<file path="config.mk">
export PLATFORM = asap7
export DESIGN_NAME = bkm_ctrl
export DESIGN_NICKNAME = d
export VERILOG_FILES = /design/src/rtl/bkm_ctrl.sv
export SDC_FILE = /design/constraint.sdc
export NUM_CORES = 1
export LEC_CHECK = 0
export BUFFER_PORTS_ARGS = -buffer_cell BUFx2_ASAP7_75t_R
export CAP_MARGIN = 20
export CORE_UTILIZATION = 48
export CORNER = WC
export CTS_CLUSTER_DIAMETER = 50
export CTS_CLUSTER_SIZE = 25
export DETAILED_ROUTE_END_ITERATION = 10
export GPL_TIMING_DRIVEN = 0
export HOLD_SLACK_MARGIN = 2.0
export PLACE_DENSITY = 0.81
export SKIP_LAST_GASP = 1
export SYNTH_ARGS = -nofsm -noshare
export SYNTH_HDL_FRONTEND = slang
export SYNTH_SLANG_ARGS = --single-unit
</file>
<file path="constraint.sdc">
# times in ps, capacitances in fF
create_clock -name clk -period 390 [get_ports clk]
set_input_delay 39 -clock clk [delete_from_list [all_inputs] [get_ports clk]]
set_output_delay 39 -clock clk [all_outputs]
set_load 10 [all_outputs]
</file>
<file path="src/rtl/bkm_ctrl.sv">
// bkm_ctrl: iteration controller for a BKM datapath.
// Loads the initial iterate, runs N issue/capture rounds against an external
// bkm_step stage and presents the final iterate through a valid/ready result port.
// Optional build macro: BKM_CTRL_EARLY_EXIT_EN. When it is defined, a capture
// that returns u==0 and v==0 ends the operation early.
module bkm_ctrl #(
  parameter int W     = 8,
  parameter int N     = 8,
  parameter int LOG2N = 3
) (
  input  logic             clk,
  input  logic             arst,
  input  logic             i_start_valid,
  output logic             o_start_ready,
  input  logic             i_start_mode,
  input  logic [1:0]       i_start_format,
  input  logic [W-1:0]     i_X0,
  input  logic [W-1:0]     i_Y0,
  input  logic [W-1:0]     i_u0,
  input  logic [W-1:0]     i_v0,
  output logic             o_step_ena,
  output logic [LOG2N-1:0] o_step_n,
  output logic             o_step_mode,
  output logic [1:0]       o_step_format,
  output logic [1:0]       o_step_d_x,
  output logic [1:0]       o_step_d_y,
  output logic [W-1:0]     o_step_X,
  output logic [W-1:0]     o_step_Y,
  output logic [W-1:0]     o_step_u,
  output logic [W-1:0]     o_step_v,
  input  logic [W-1:0]     i_step_X_np1,
  input  logic [W-1:0]     i_step_Y_np1,
  input  logic [W-1:0]     i_step_u_np1,
  input  logic [W-1:0]     i_step_v_np1,
  output logic             o_res_valid,
  input  logic             i_res_ready,
  output logic [W-1:0]     o_res_X,
  output logic [W-1:0]     o_res_Y,
  output logic [W-1:0]     o_res_u,
  output logic [W-1:0]     o_res_v,
  output logic             o_busy
);

  typedef enum logic [1:0] {
    S_IDLE    = 2'd0,
    S_ISSUE   = 2'd1,
    S_CAPTURE = 2'd2,
    S_DONE    = 2'd3
  } state_t;

  localparam logic [LOG2N-1:0] LAST_N = LOG2N'(N - 1);

  state_t           r_state;
  logic [LOG2N-1:0] r_n;
  logic             r_mode;
  logic [1:0]       r_format;
  logic [W-1:0]     r_X;
  logic [W-1:0]     r_Y;
  logic [W-1:0]     r_u;
  logic [W-1:0]     r_v;
  logic             r_step_ena;
  logic             r_start_ready;
  logic             r_res_valid;
  logic             r_busy;

  logic             w_accept;
  logic             w_early;
  logic             w_last;

  // Digit from the three MSBs of a two's complement iterate: 00=0, 01=+1, 11=-1.
  function automatic logic [1:0] digit_sel(input logic [2:0] msb3);
    logic [1:0] d;
    case (msb3)
      3'b001, 3'b010, 3'b011: d = 2'b01;
      3'b100, 3'b101, 3'b110: d = 2'b11;
      default:                d = 2'b00;
    endcase
    return d;
  endfunction

  assign w_accept = i_start_valid && r_start_ready;

`ifdef BKM_CTRL_EARLY_EXIT_EN
  assign w_early = (i_step_u_np1 == {W{1'b0}}) && (i_step_v_np1 == {W{1'b0}});
`else
  assign w_early = 1'b0;
`endif

  // The round counter saturates at N-1, so it is never advanced past LAST_N.
  assign w_last = (r_n == LAST_N) || w_early;

  // Main controller: state, iterate, counter and every registered output.
  always_ff @(posedge clk) begin
    if (arst) begin
      r_state       <= S_IDLE;
      r_n           <= {LOG2N{1'b0}};
      r_mode        <= 1'b0;
      r_format      <= 2'b00;
      r_X           <= {W{1'b0}};
      r_Y           <= {W{1'b0}};
      r_u           <= {W{1'b0}};
      r_v           <= {W{1'b0}};
      r_step_ena    <= 1'b0;
      r_start_ready <= 1'b1;
      r_res_valid   <= 1'b0;
      r_busy        <= 1'b0;
    end else begin
      case (r_state)
        S_IDLE: begin
          if (w_accept) begin
            r_mode        <= i_start_mode;
            r_format      <= i_start_format;
            r_X           <= i_X0;
            r_Y           <= i_Y0;
            r_u           <= i_u0;
            r_v           <= i_v0;
            r_n           <= {LOG2N{1'b0}};
            r_step_ena    <= 1'b1;
            r_start_ready <= 1'b0;
            r_busy        <= 1'b1;
            r_state       <= S_ISSUE;
          end else begin
            r_state <= S_IDLE;
          end
        end
        S_ISSUE: begin
          r_step_ena <= 1'b0;
          r_state    <= S_CAPTURE;
        end
        S_CAPTURE: begin
          r_X <= i_step_X_np1;
          r_Y <= i_step_Y_np1;
          r_u <= i_step_u_np1;
          r_v <= i_step_v_np1;
          if (w_last) begin
            r_res_valid <= 1'b1;
            r_state     <= S_DONE;
          end else begin
            r_n        <= r_n + LOG2N'(1);
            r_step_ena <= 1'b1;
            r_state    <= S_ISSUE;
          end
        end
        S_DONE: begin
          // A start arriving now is only seen once start_ready returns in IDLE.
          if (i_res_ready) begin
            r_res_valid   <= 1'b0;
            r_start_ready <= 1'b1;
            r_busy        <= 1'b0;
            r_state       <= S_IDLE;
          end else begin
            r_state <= S_DONE;
          end
        end
        default: begin
          r_step_ena    <= 1'b0;
          r_res_valid   <= 1'b0;
          r_start_ready <= 1'b1;
          r_busy        <= 1'b0;
          r_state       <= S_IDLE;
        end
      endcase
    end
  end

  assign o_start_ready = r_start_ready;
  assign o_busy        = r_busy;
  assign o_step_ena    = r_step_ena;
  assign o_step_n      = r_n;
  assign o_step_mode   = r_mode;
  assign o_step_format = r_format;
  assign o_step_X      = r_X;
  assign o_step_Y      = r_Y;
  assign o_step_u      = r_u;
  assign o_step_v      = r_v;
  assign o_step_d_x    = digit_sel(r_u[W-1 -: 3]);
  assign o_step_d_y    = digit_sel(r_v[W-1 -: 3]);
  assign o_res_valid   = r_res_valid;
  assign o_res_X       = r_X;
  assign o_res_Y       = r_Y;
  assign o_res_u       = r_u;
  assign o_res_v       = r_v;

endmodule

</file>
==> results.yml, run 1 <==
timing:
  fin_crit_sh_pct: 97.0
  setup_slack_ps: 11.6
  max_slew_margin_pct: 70.5
  max_freq_mhz: 2640
  drv_slew: 0
  min_period_ps: 378
  setup_violations: 0
  finClkSkew_ps: 9.23
  rsz0062_at_grt: "yes"
  fin_tns_setup_ps: 0
  whs_ps: 7.35
  hold_violations: 0
  worstMarginPinSlew_ps: 94.5
synth:
  synth_compound_area_share_pct: 30.3
  synth_fa_ha_area_share_pct: 0
  ys_ff_latch: 44
  synth_area_leaders: "DFFHQNx1 33%, BUFx2 17%, AO21x1 15%"
  synth.top_cell.area_share_pct: 33.1
  synth_comb_area_leader: "compound AO/OA/AOI/OAI gates"
  synth.yosys.seq_area_share_pct: 33.1
  yosys.area_share.simple_pct: 12.6
  synth_nets: 427
  synthCells: 356
  ys_types: 23
  synth-xor-area-share_pct: 0
  netlist_area_sq_um: 38.7
  synth-warning-count: 1
  synth_top_area_cell: "DFFHQNx1"
  syn_avg_cell_area_sq_um: 0.109
floorplanning:
  start_util_pct: 50.3
  die_area_sq_um: 121
  row_count: 32
  die_w_um: 11.0
  num_io_pins: 149
  die_h_um: 11.0
  design.core.area_sq_um: 77.0
global_routing:
  grt_pass1_vias: 3375
  grt_max_degree: 14
  grt_pass1_wl_mm: 1.51
  grtUsageTotal_pct: 9.65
  overflow: 0
placement:
  gp_congestion: 0.534
  postPlaceCellArea_sq_um: 51.3
  dp_cells: 567
  post-place-ws_ps: -18.3
  io_buffers: 147
  place_hpwl_um: 778
clock_network:
  clock-sinks: 44
  clockBufferDepth: 2
  cts_made_buffers: 5
  clock_latency_ps: 83
  clk_pin_slew_ps: 56
  cts_tree: "done"
  cts-root-buf: "BUFx2"
  h-tree-depth: 2
drt:
  wire_per_inst_um: 1.68
  wl_um: 971
  first_pass_iters: 3
  drt_iter0_drc: 72
  post_drt_via_cell_ratio: 6.11
  postRouteAntennaNets: 0
  dr_total_vias: 3535
  drc: 0
worst_setup_path:
  cp.required_ps: 453
  arrival_ps: 441
  cp_num_buf_inv: 3
  critPathKind: "reg2reg"
  cp_top_family: "compound AO/OA/AOI/OAI gates"
  critical_path.cell_chain: "INVx4 > AO21x1 > BUFx2 > AO21x1 > OA211x2 > BUFx2"
  cp-end-kind: "flop"
  slowest_stage: "DFFHQNx1"
  critPathMaxStageDelay_ps: 108
  path_max_fanout: 10
  critPathLaunchType: "flop"
pwr:
  internal-power_mw: 0.221
  pwr-share-comb_pct: 53.8
  switchingPower_mw: 0.172
  total_power_mw: 0.394
  switching_share_pct: 43.6
  powerDensity_nw_per_um2: 7510
  clkPwrFrac_pct: 14.0
  ir_worst_vdd_v: 0.00202
  p_seq_share_pct: 32.2
  p_leak_nw: 715
layout:
  nets: 585
  fillers: 431
  drive_above_1_share_pct: 59.0
  fin_cells: 579
  final_area_sq_um: 52.5
  n_antenna_cell: 0
  utilization_pct: 68.1
  synthToLayoutAreaGrowth_pct: 35.5
worst_hold_path:
  hold_path.class: "in2reg"
outcome:
  run_status: "finished, final reports clean"
job:
  maxCapViolations: 0
## cells by family (layout without fill, tap and decap cells)
family / Yosys count / after routing
buf+inv: 139 / 298
compound gates: 118 / 118
simple gates: 55 / 55
flops: 44 / 44
## what timing repair did
item                                   4_1_cts  5_1_grt
endpoints found under the hold margin        6        0
setup endpoints to repair                   32       29
gates resized for setup                      1        4
setup buffers                                1        0
pin swaps                                    0        1
hold buffers                                 3        0
## worst reg2reg max path, stage delays in order, from the launching register on
cell and delay (ps):
DFFHQNx1 108, INVx4 27, AO21x1 59, BUFx2 67
AO21x1 37, OA211x2 38, BUFx2 26
## layout by cell type (no fill, tap or decap)
cell and count:
AND4x1 1, NOR2x1 1, INVx1 44, BUFx2 242, OA211x2 37, AO221x1 1
AND2x2 1, OR2x2 3, AND3x1 33, OR3x1 7, AO21x1 68, BUFx12f 1
OR4x2 1, OAI21x1 1, DFFHQNx1 44, BUFx3 4, BUFx10 1, INVx2 1
AOI21x1 5, INVx3 1, INVx4 1, OR4x1 2, NAND2x1 4, BUFx6f 3
NAND2x2 2, OA21x2 6
## final cells by class
type                       instances  area (sq um)  share of cell area [%]
inverter                          46          2.07                    3.95
timing repair buffer             151          11.0                    21.0
multi-input combinational        173          16.7                    31.9
clock buffer                       7         0.642                    1.22
buffer                            93          7.25                    13.8
sequential                        44          12.8                    24.5
clock inverter                     1        0.0729                   0.139
tap                               64          1.87                    3.56
## power by group through the flow
stage | sequential (mW) | combinational (mW) | clock, mW
global placement | 0.131 | 0.210 | 0
global route | 0.127 | 0.219 | 0.0588
finish | 0.127 | 0.212 | 0.0552
CTS | 0.127 | 0.212 | 0.0553
detailed placement | 0.131 | 0.211 | 0
floorplan | 0.131 | 0.169 | 0
## registers in the layout (all words and copies together), names as in the netlist, 2 cells and up
register and cells:
o_step_n 3, r_state 2, o_res_u 8, o_step_format 2, o_res_Y 8, o_res_v 8
o_res_X 8
## final timing paths
path,to,slack (ps),cells past startpoint,from
max,o_res_v[7],12,6,r_state[1]
min,r_state[1],7,3,arst
max reg2reg,o_res_v[7],12,6,r_state[1]
min reg2reg,o_busy,101,2,o_busy
## cells in the mapped netlist
cell type / instances
BUFx12f: 1
AO221x1: 1
AND4x1: 1
OA21x2: 6
OR2x2: 3
OA211x2: 37
BUFx2: 88
OAI21x1: 1
OR3x1: 7
INVx4: 1
BUFx6f: 3
DFFHQNx1: 44
NAND2x1: 6
BUFx3: 1
NOR2x1: 1
INVx2: 1
OR4x2: 1
INVx1: 44
AND2x2: 1
AND3x1: 33
AOI21x1: 5
OR4x1: 2
AO21x1: 68
## layer usage
layer,GRT usage [%],routed length [um],up-vias
M1,-,-,1449
M2,19.8,337,1740
M3,18.6,442,248
M4,3.37,99,98
M5,5.62,93,0
M6,0,0,0
M7,0,0,-
Note: power is estimated with default switching activity, not from simulation.
==> run 2: changes to the inputs <==
- RECOVER_POWER: default -> 50
==> run 2 against run 1 <==
Against the previous run: largest power group unchanged; critical path type unchanged; setup slack worse by 2.5 ps; power hardly changed; via count hardly changed; hold slack worse by 0.10 ps; final cell count stayed put.
==> results.yml, run 2 (synthesized netlist as in run 1, its figures left out) <==
outcome:
  run_status: "finished, final reports clean"
global_routing:
  grt_use_m3_pct: 18.6
  overflow: 0
  grt_util_m2_pct: 19.8
  grt_pass1_vias: 3375
  top_usage_layer: "M2"
  grtUsageTotal_pct: 9.65
  use_m4_pct: 3.37
  grt_pass1_wl_mm: 1.51
  grt_max_degree: 14
timing:
  drv_slew: 0
  finClkSkew_ps: 9.32
  fin_tns_setup_ps: 0
  setup_slack_ps: 9.10
  max_slew_margin_pct: 70.5
  max_freq_mhz: 2630
  whs_ps: 7.25
  fin_crit_sh_pct: 97.7
  rsz0062_at_grt: "yes"
  min_period_ps: 381
  hold_violations: 0
  setup_violations: 0
  worstMarginPinSlew_ps: 94.4
clock_network:
  clk_pin_slew_ps: 56
  h-tree-depth: 2
  clockBufferDepth: 2
  cts-root-buf: "BUFx2"
  clock-sinks: 44
  clock_latency_ps: 83
  cts_made_buffers: 5
  cts_tree: "done"
floorplanning:
  die_area_sq_um: 121
  num_io_pins: 149
  start_util_pct: 50.3
  design.core.area_sq_um: 77.0
  die_w_um: 11.0
  row_count: 32
  die_h_um: 11.0
layout:
  drive_above_1_share_pct: 59.0
  n_antenna_cell: 0
  most-common-layout-cells: "243 x BUFx2, 68 x AO21x1, 44 x INVx1, 44 x DFFHQNx1, 37 x OA211x2"
  final_area_sq_um: 52.4
  nets: 585
  synthToLayoutAreaGrowth_pct: 35.5
  final_common_cell: "BUFx2"
placement:
  place_hpwl_um: 778
  io_buffers: 147
  postPlaceCellArea_sq_um: 51.3
  post-place-ws_ps: -18.3
  gp_congestion: 0.534
worst_setup_path:
  critical_path.cell_chain: "BUFx2 > BUFx2 > AND4x1 > OA211x2 > BUFx6f"
  critPathMaxStageDelay_ps: 91
  critPathKind: "reg2reg"
  reg2regPathDepth: 5
  cp.required_ps: 457
  path_max_fanout: 10
  arrival_ps: 448
  critPathLaunchType: "flop"
  r2r_slack_ps: 9
  slowest_stage: "DFFHQNx1"
  r2r-start: "r_state[0]"
  crit_top_cell: "BUFx2"
  reg2reg_to: "o_step_format[0]"
  cp-end-kind: "flop"
pwr:
  p_leak_nw: 715
  pwr-share-comb_pct: 53.8
  clkPwrFrac_pct: 14.0
  ir_worst_vdd_v: 0.00202
  p_seq_share_pct: 32.2
  powerDensity_nw_per_um2: 7510
  switching_share_pct: 43.7
  total_power_mw: 0.394
  internal-power_mw: 0.221
  switchingPower_mw: 0.172
drt:
  drt_iter0_drc: 72
  post_drt_via_cell_ratio: 6.11
  first_pass_iters: 3
  wire_per_inst_um: 1.68
  wl_um: 970
  dr_total_vias: 3536
  drc: 0
  postRouteAntennaNets: 0
worst_hold_path:
  min_to: "r_state[1]"
  holdPathStages: 3
  hold_path.class: "in2reg"
  holdCritStartpoint: "arst"
job:
  maxCapViolations: 0
[run 2: cell count changes in the layout (fill, tap and decap cells not counted)]
cell   previous run  this run
BUFx2           242       243
BUFx3             4         3
[run 2: area by class of cell]
type,count,area (sq um)
fillers,432,24.5
multi-input cells,173,16.7
clock buffers,7,0.642
flip-flops and latches,44,12.8
plain buffers,93,7.23
well taps,64,1.87
clock inverters,1,0.0729
inverters,46,2.07
repair buffers,151,11.0
[run 2: worst max-delay path by stage]
stage	start	end	slack, ps	cells past startpoint
after global routing	r_state[1]	o_res_v[6]	-4	6
after CTS	r_state[1]	o_res_v[5]	0.3	6
after detailed placement	r_state[1]	o_res_X[2]	-18	6
after global placement	r_state[1]	o_res_X[2]	-13	6
final	r_state[0]	o_step_format[0]	9	5
after floorplan	o_start_ready	o_res_X[0]	16	6
[run 2: per-stage QoR]
step           std cells  utilization [%]
2_1_floorplan        356                -
3_3_place_gp         567             66.6
3_5_place_dp         567             66.6
4_1_cts              579             68.0
5_1_grt              579             68.1
6_report             579             68.1
[run 2: critical path, delay by kind of cell (launching register included)]
| family | cells | cell delay, ps |
|---|---|---|
| buffers and inverters | 3 | 146 |
| flip-flops | 1 | 91 |
| AND/OR/NAND/NOR | 1 | 76 |
| AO/OA/AOI/OAI | 1 | 54 |
[run 2: what timing repair did]
| action | CTS | global route |
|---|---|---|
| gates resized for setup | 1 | 4 |
| hold buffers | 3 | 0 |
| endpoints found under the hold margin | 6 | 0 |
| setup endpoints to repair | 32 | 29 |
| setup buffers | 1 | 0 |
| pin swaps | 0 | 1 |
[run 2: power by group through the flow]
stage / Combinational (mW) / Sequential [mW] / Clock [mW]
global placement: 0.210 / 0.131 / 0
detailed placement: 0.211 / 0.131 / 0
CTS: 0.212 / 0.127 / 0.0553
finish: 0.212 / 0.127 / 0.0552
global route: 0.219 / 0.127 / 0.0588
floorplan: 0.169 / 0.131 / 0
[run 2: per-layer routing]
metal | up-vias | routed length (um)
M5 | 0 | 93
M3 | 249 | 440
M1 | 1449 | -
M2 | 1740 | 337
M7 | - | 0
M6 | 0 | 0
M4 | 98 | 99
==> run 3: changes to the inputs <==
- CTS_BUF_LIST: default -> BUFx16f_ASAP7_75t_R
==> run 3 against run 2 <==
Against the previous run: sequential power about the same; clock power rose by 100%; count of clock-buffer cells in the layout fell by 2; power rose by 15%; via count fell by 0.34%; cell area is 1.6% higher; register-to-register slack better by 9 ps; sequential cell count is the same; non-clock buffer count decreased by 3; hold slack better by 14 ps; first-iteration DRC count grew 22%.
==> results.yml, run 3 (synthesized netlist as in run 1, its figures left out) <==
placement:
  io_buffers: 147
  gp_congestion: 0.534
  place_hpwl_um: 778
clock_network:
  clock_latency_ps: 55
  cts_tree: "done"
  cts_hold_buf: 0
  clk_pin_slew_ps: 16
  cts-root-buf: "BUFx16f"
  h-tree-depth: 2
  clockBufferDepth: 2
  clock-sinks: 44
  cts_made_buffers: 5
pwr:
  p_leak_nw: 738
  ir_worst_vdd_v: 0.00274
  powerDensity_nw_per_um2: 8470
timing:
  hold_violations: 0
  setup_violations: 0
  max_slew_margin_pct: 70.5
  finClkSkew_ps: 2.55
  drv_slew: 0
  rsz0062_at_grt: "no"
  fin_crit_sh_pct: 95.3
  min_period_ps: 372
  max_freq_mhz: 2690
  worstMarginPinSlew_ps: 94.4
  fin_tns_setup_ps: 0
layout:
  final_common_cell: "BUFx2"
  nets: 582
  synthToLayoutAreaGrowth_pct: 37.6
  n_antenna_cell: 0
  most-common-layout-cells: "235 x BUFx2, 68 x AO21x1, 46 x INVx1, 44 x DFFHQNx1, 37 x OA211x2"
  utilization_pct: 69.2
  drive_above_1_share_pct: 58.4
drt:
  wl_um: 972
  m3_length_um: 446
  drc: 0
  postRouteAntennaNets: 0
  first_pass_iters: 3
  dr_wl_m4_um: 102
  post_drt_via_cell_ratio: 6.12
  wire_per_inst_um: 1.69
  drt_iter0_drc: 88
  wl_m2_um: 330
  dr_total_vias: 3524
floorplanning:
  start_util_pct: 50.3
  design.core.area_sq_um: 77.0
  row_count: 32
  num_io_pins: 149
  die_h_um: 11.0
  die_area_sq_um: 121
  die_w_um: 11.0
job:
  maxCapViolations: 0
worst_hold_path:
  hold_path.class: "in2reg"
global_routing:
  grt_pass1_wl_mm: 1.51
  overflow: 0
  grtUsageTotal_pct: 9.66
  grt_pass1_vias: 3374
  grt_max_degree: 14
worst_setup_path:
  cp.required_ps: 427
  path_max_fanout: 10
  critPathMaxStageDelay_ps: 94
  crit_top_cell: "BUFx2"
  slowest_stage: "DFFHQNx1"
  arrival_ps: 409
  critPathLaunchType: "flop"
  critical_path.cell_chain: "INVx4 > AO21x1 > NAND2x2 > BUFx2 > OA211x2 > BUFx2"
  critPathKind: "reg2reg"
  cp-end-kind: "flop"
outcome:
  run_status: "finished, final reports clean"
[run 3: worst paths after layout]
path	slack, ps	to	start	depth (start not counted)
max	18	o_res_u[0]	r_state[1]	6
min	22	o_step_n[2]	arst	2
max reg2reg	18	o_res_u[0]	r_state[1]	6
min reg2reg	102	o_res_valid	o_res_valid	2
[run 3: power breakdown]
group,switching [mW],internal [mW]
combinational,0.133,0.0774
clock,0.0402,0.0708
sequential,0.00479,0.124
[run 3: critical path, delay by kind of cell, from the launching register on]
family          cells  cell delay (ps)
buf+inv             3              106
flops               1               94
compound gates      2              109
simple gates        1               42
[run 3: cell type report]
| type | instances | area [sq um] |
|---|---|---|
| repair buffers | 148 | 10.8 |
| inverters | 46 | 2.06 |
| well taps | 64 | 1.87 |
| multi-input cells | 173 | 16.7 |
| plain buffers | 93 | 7.22 |
| clock buffers | 5 | 1.60 |
| flip-flops and latches | 44 | 12.8 |
| fillers | 434 | 23.7 |
| clock inverters | 3 | 0.175 |
[run 3: metal layers]
layer  share of wire [%]  vias to the layer above  track usage (%)
M7                     0                        -                0
M6                     0                        0                0
M5                   9.6                        0             5.62
M4                    10                       99             3.44
M3                    46                      243             18.7
M2                    34                     1739             19.7
M1                     -                     1443                -
[run 3: timing repair]
| item | 4_1_cts | 5_1_grt |
|---|---|---|
| cloned | 0 | 0 |
| setup buffers | 1 | 0 |
| endpoints found under the setup margin | 32 | 18 |
| pin swaps | 0 | 1 |
| gates resized for setup | 0 | 3 |
[run 3: through the flow]
stage | cell area (sq um) | hold slack, ps | setup WS, ps | cells | total power, mW
2_1_floorplan | 38.7 | 56.5 | 15.9 | 356 | 0.300
3_5_place_dp | 51.3 | 81.5 | -18.3 | 567 | 0.342
5_1_grt | 53.3 | 21.3 | 3.79 | 576 | 0.463
4_1_cts | 53.1 | 20.2 | 9.13 | 576 | 0.452
6_report | 53.3 | 21.6 | 18.2 | 576 | 0.451
3_3_place_gp | 51.3 | 80.9 | -13.3 | 567 | 0.340
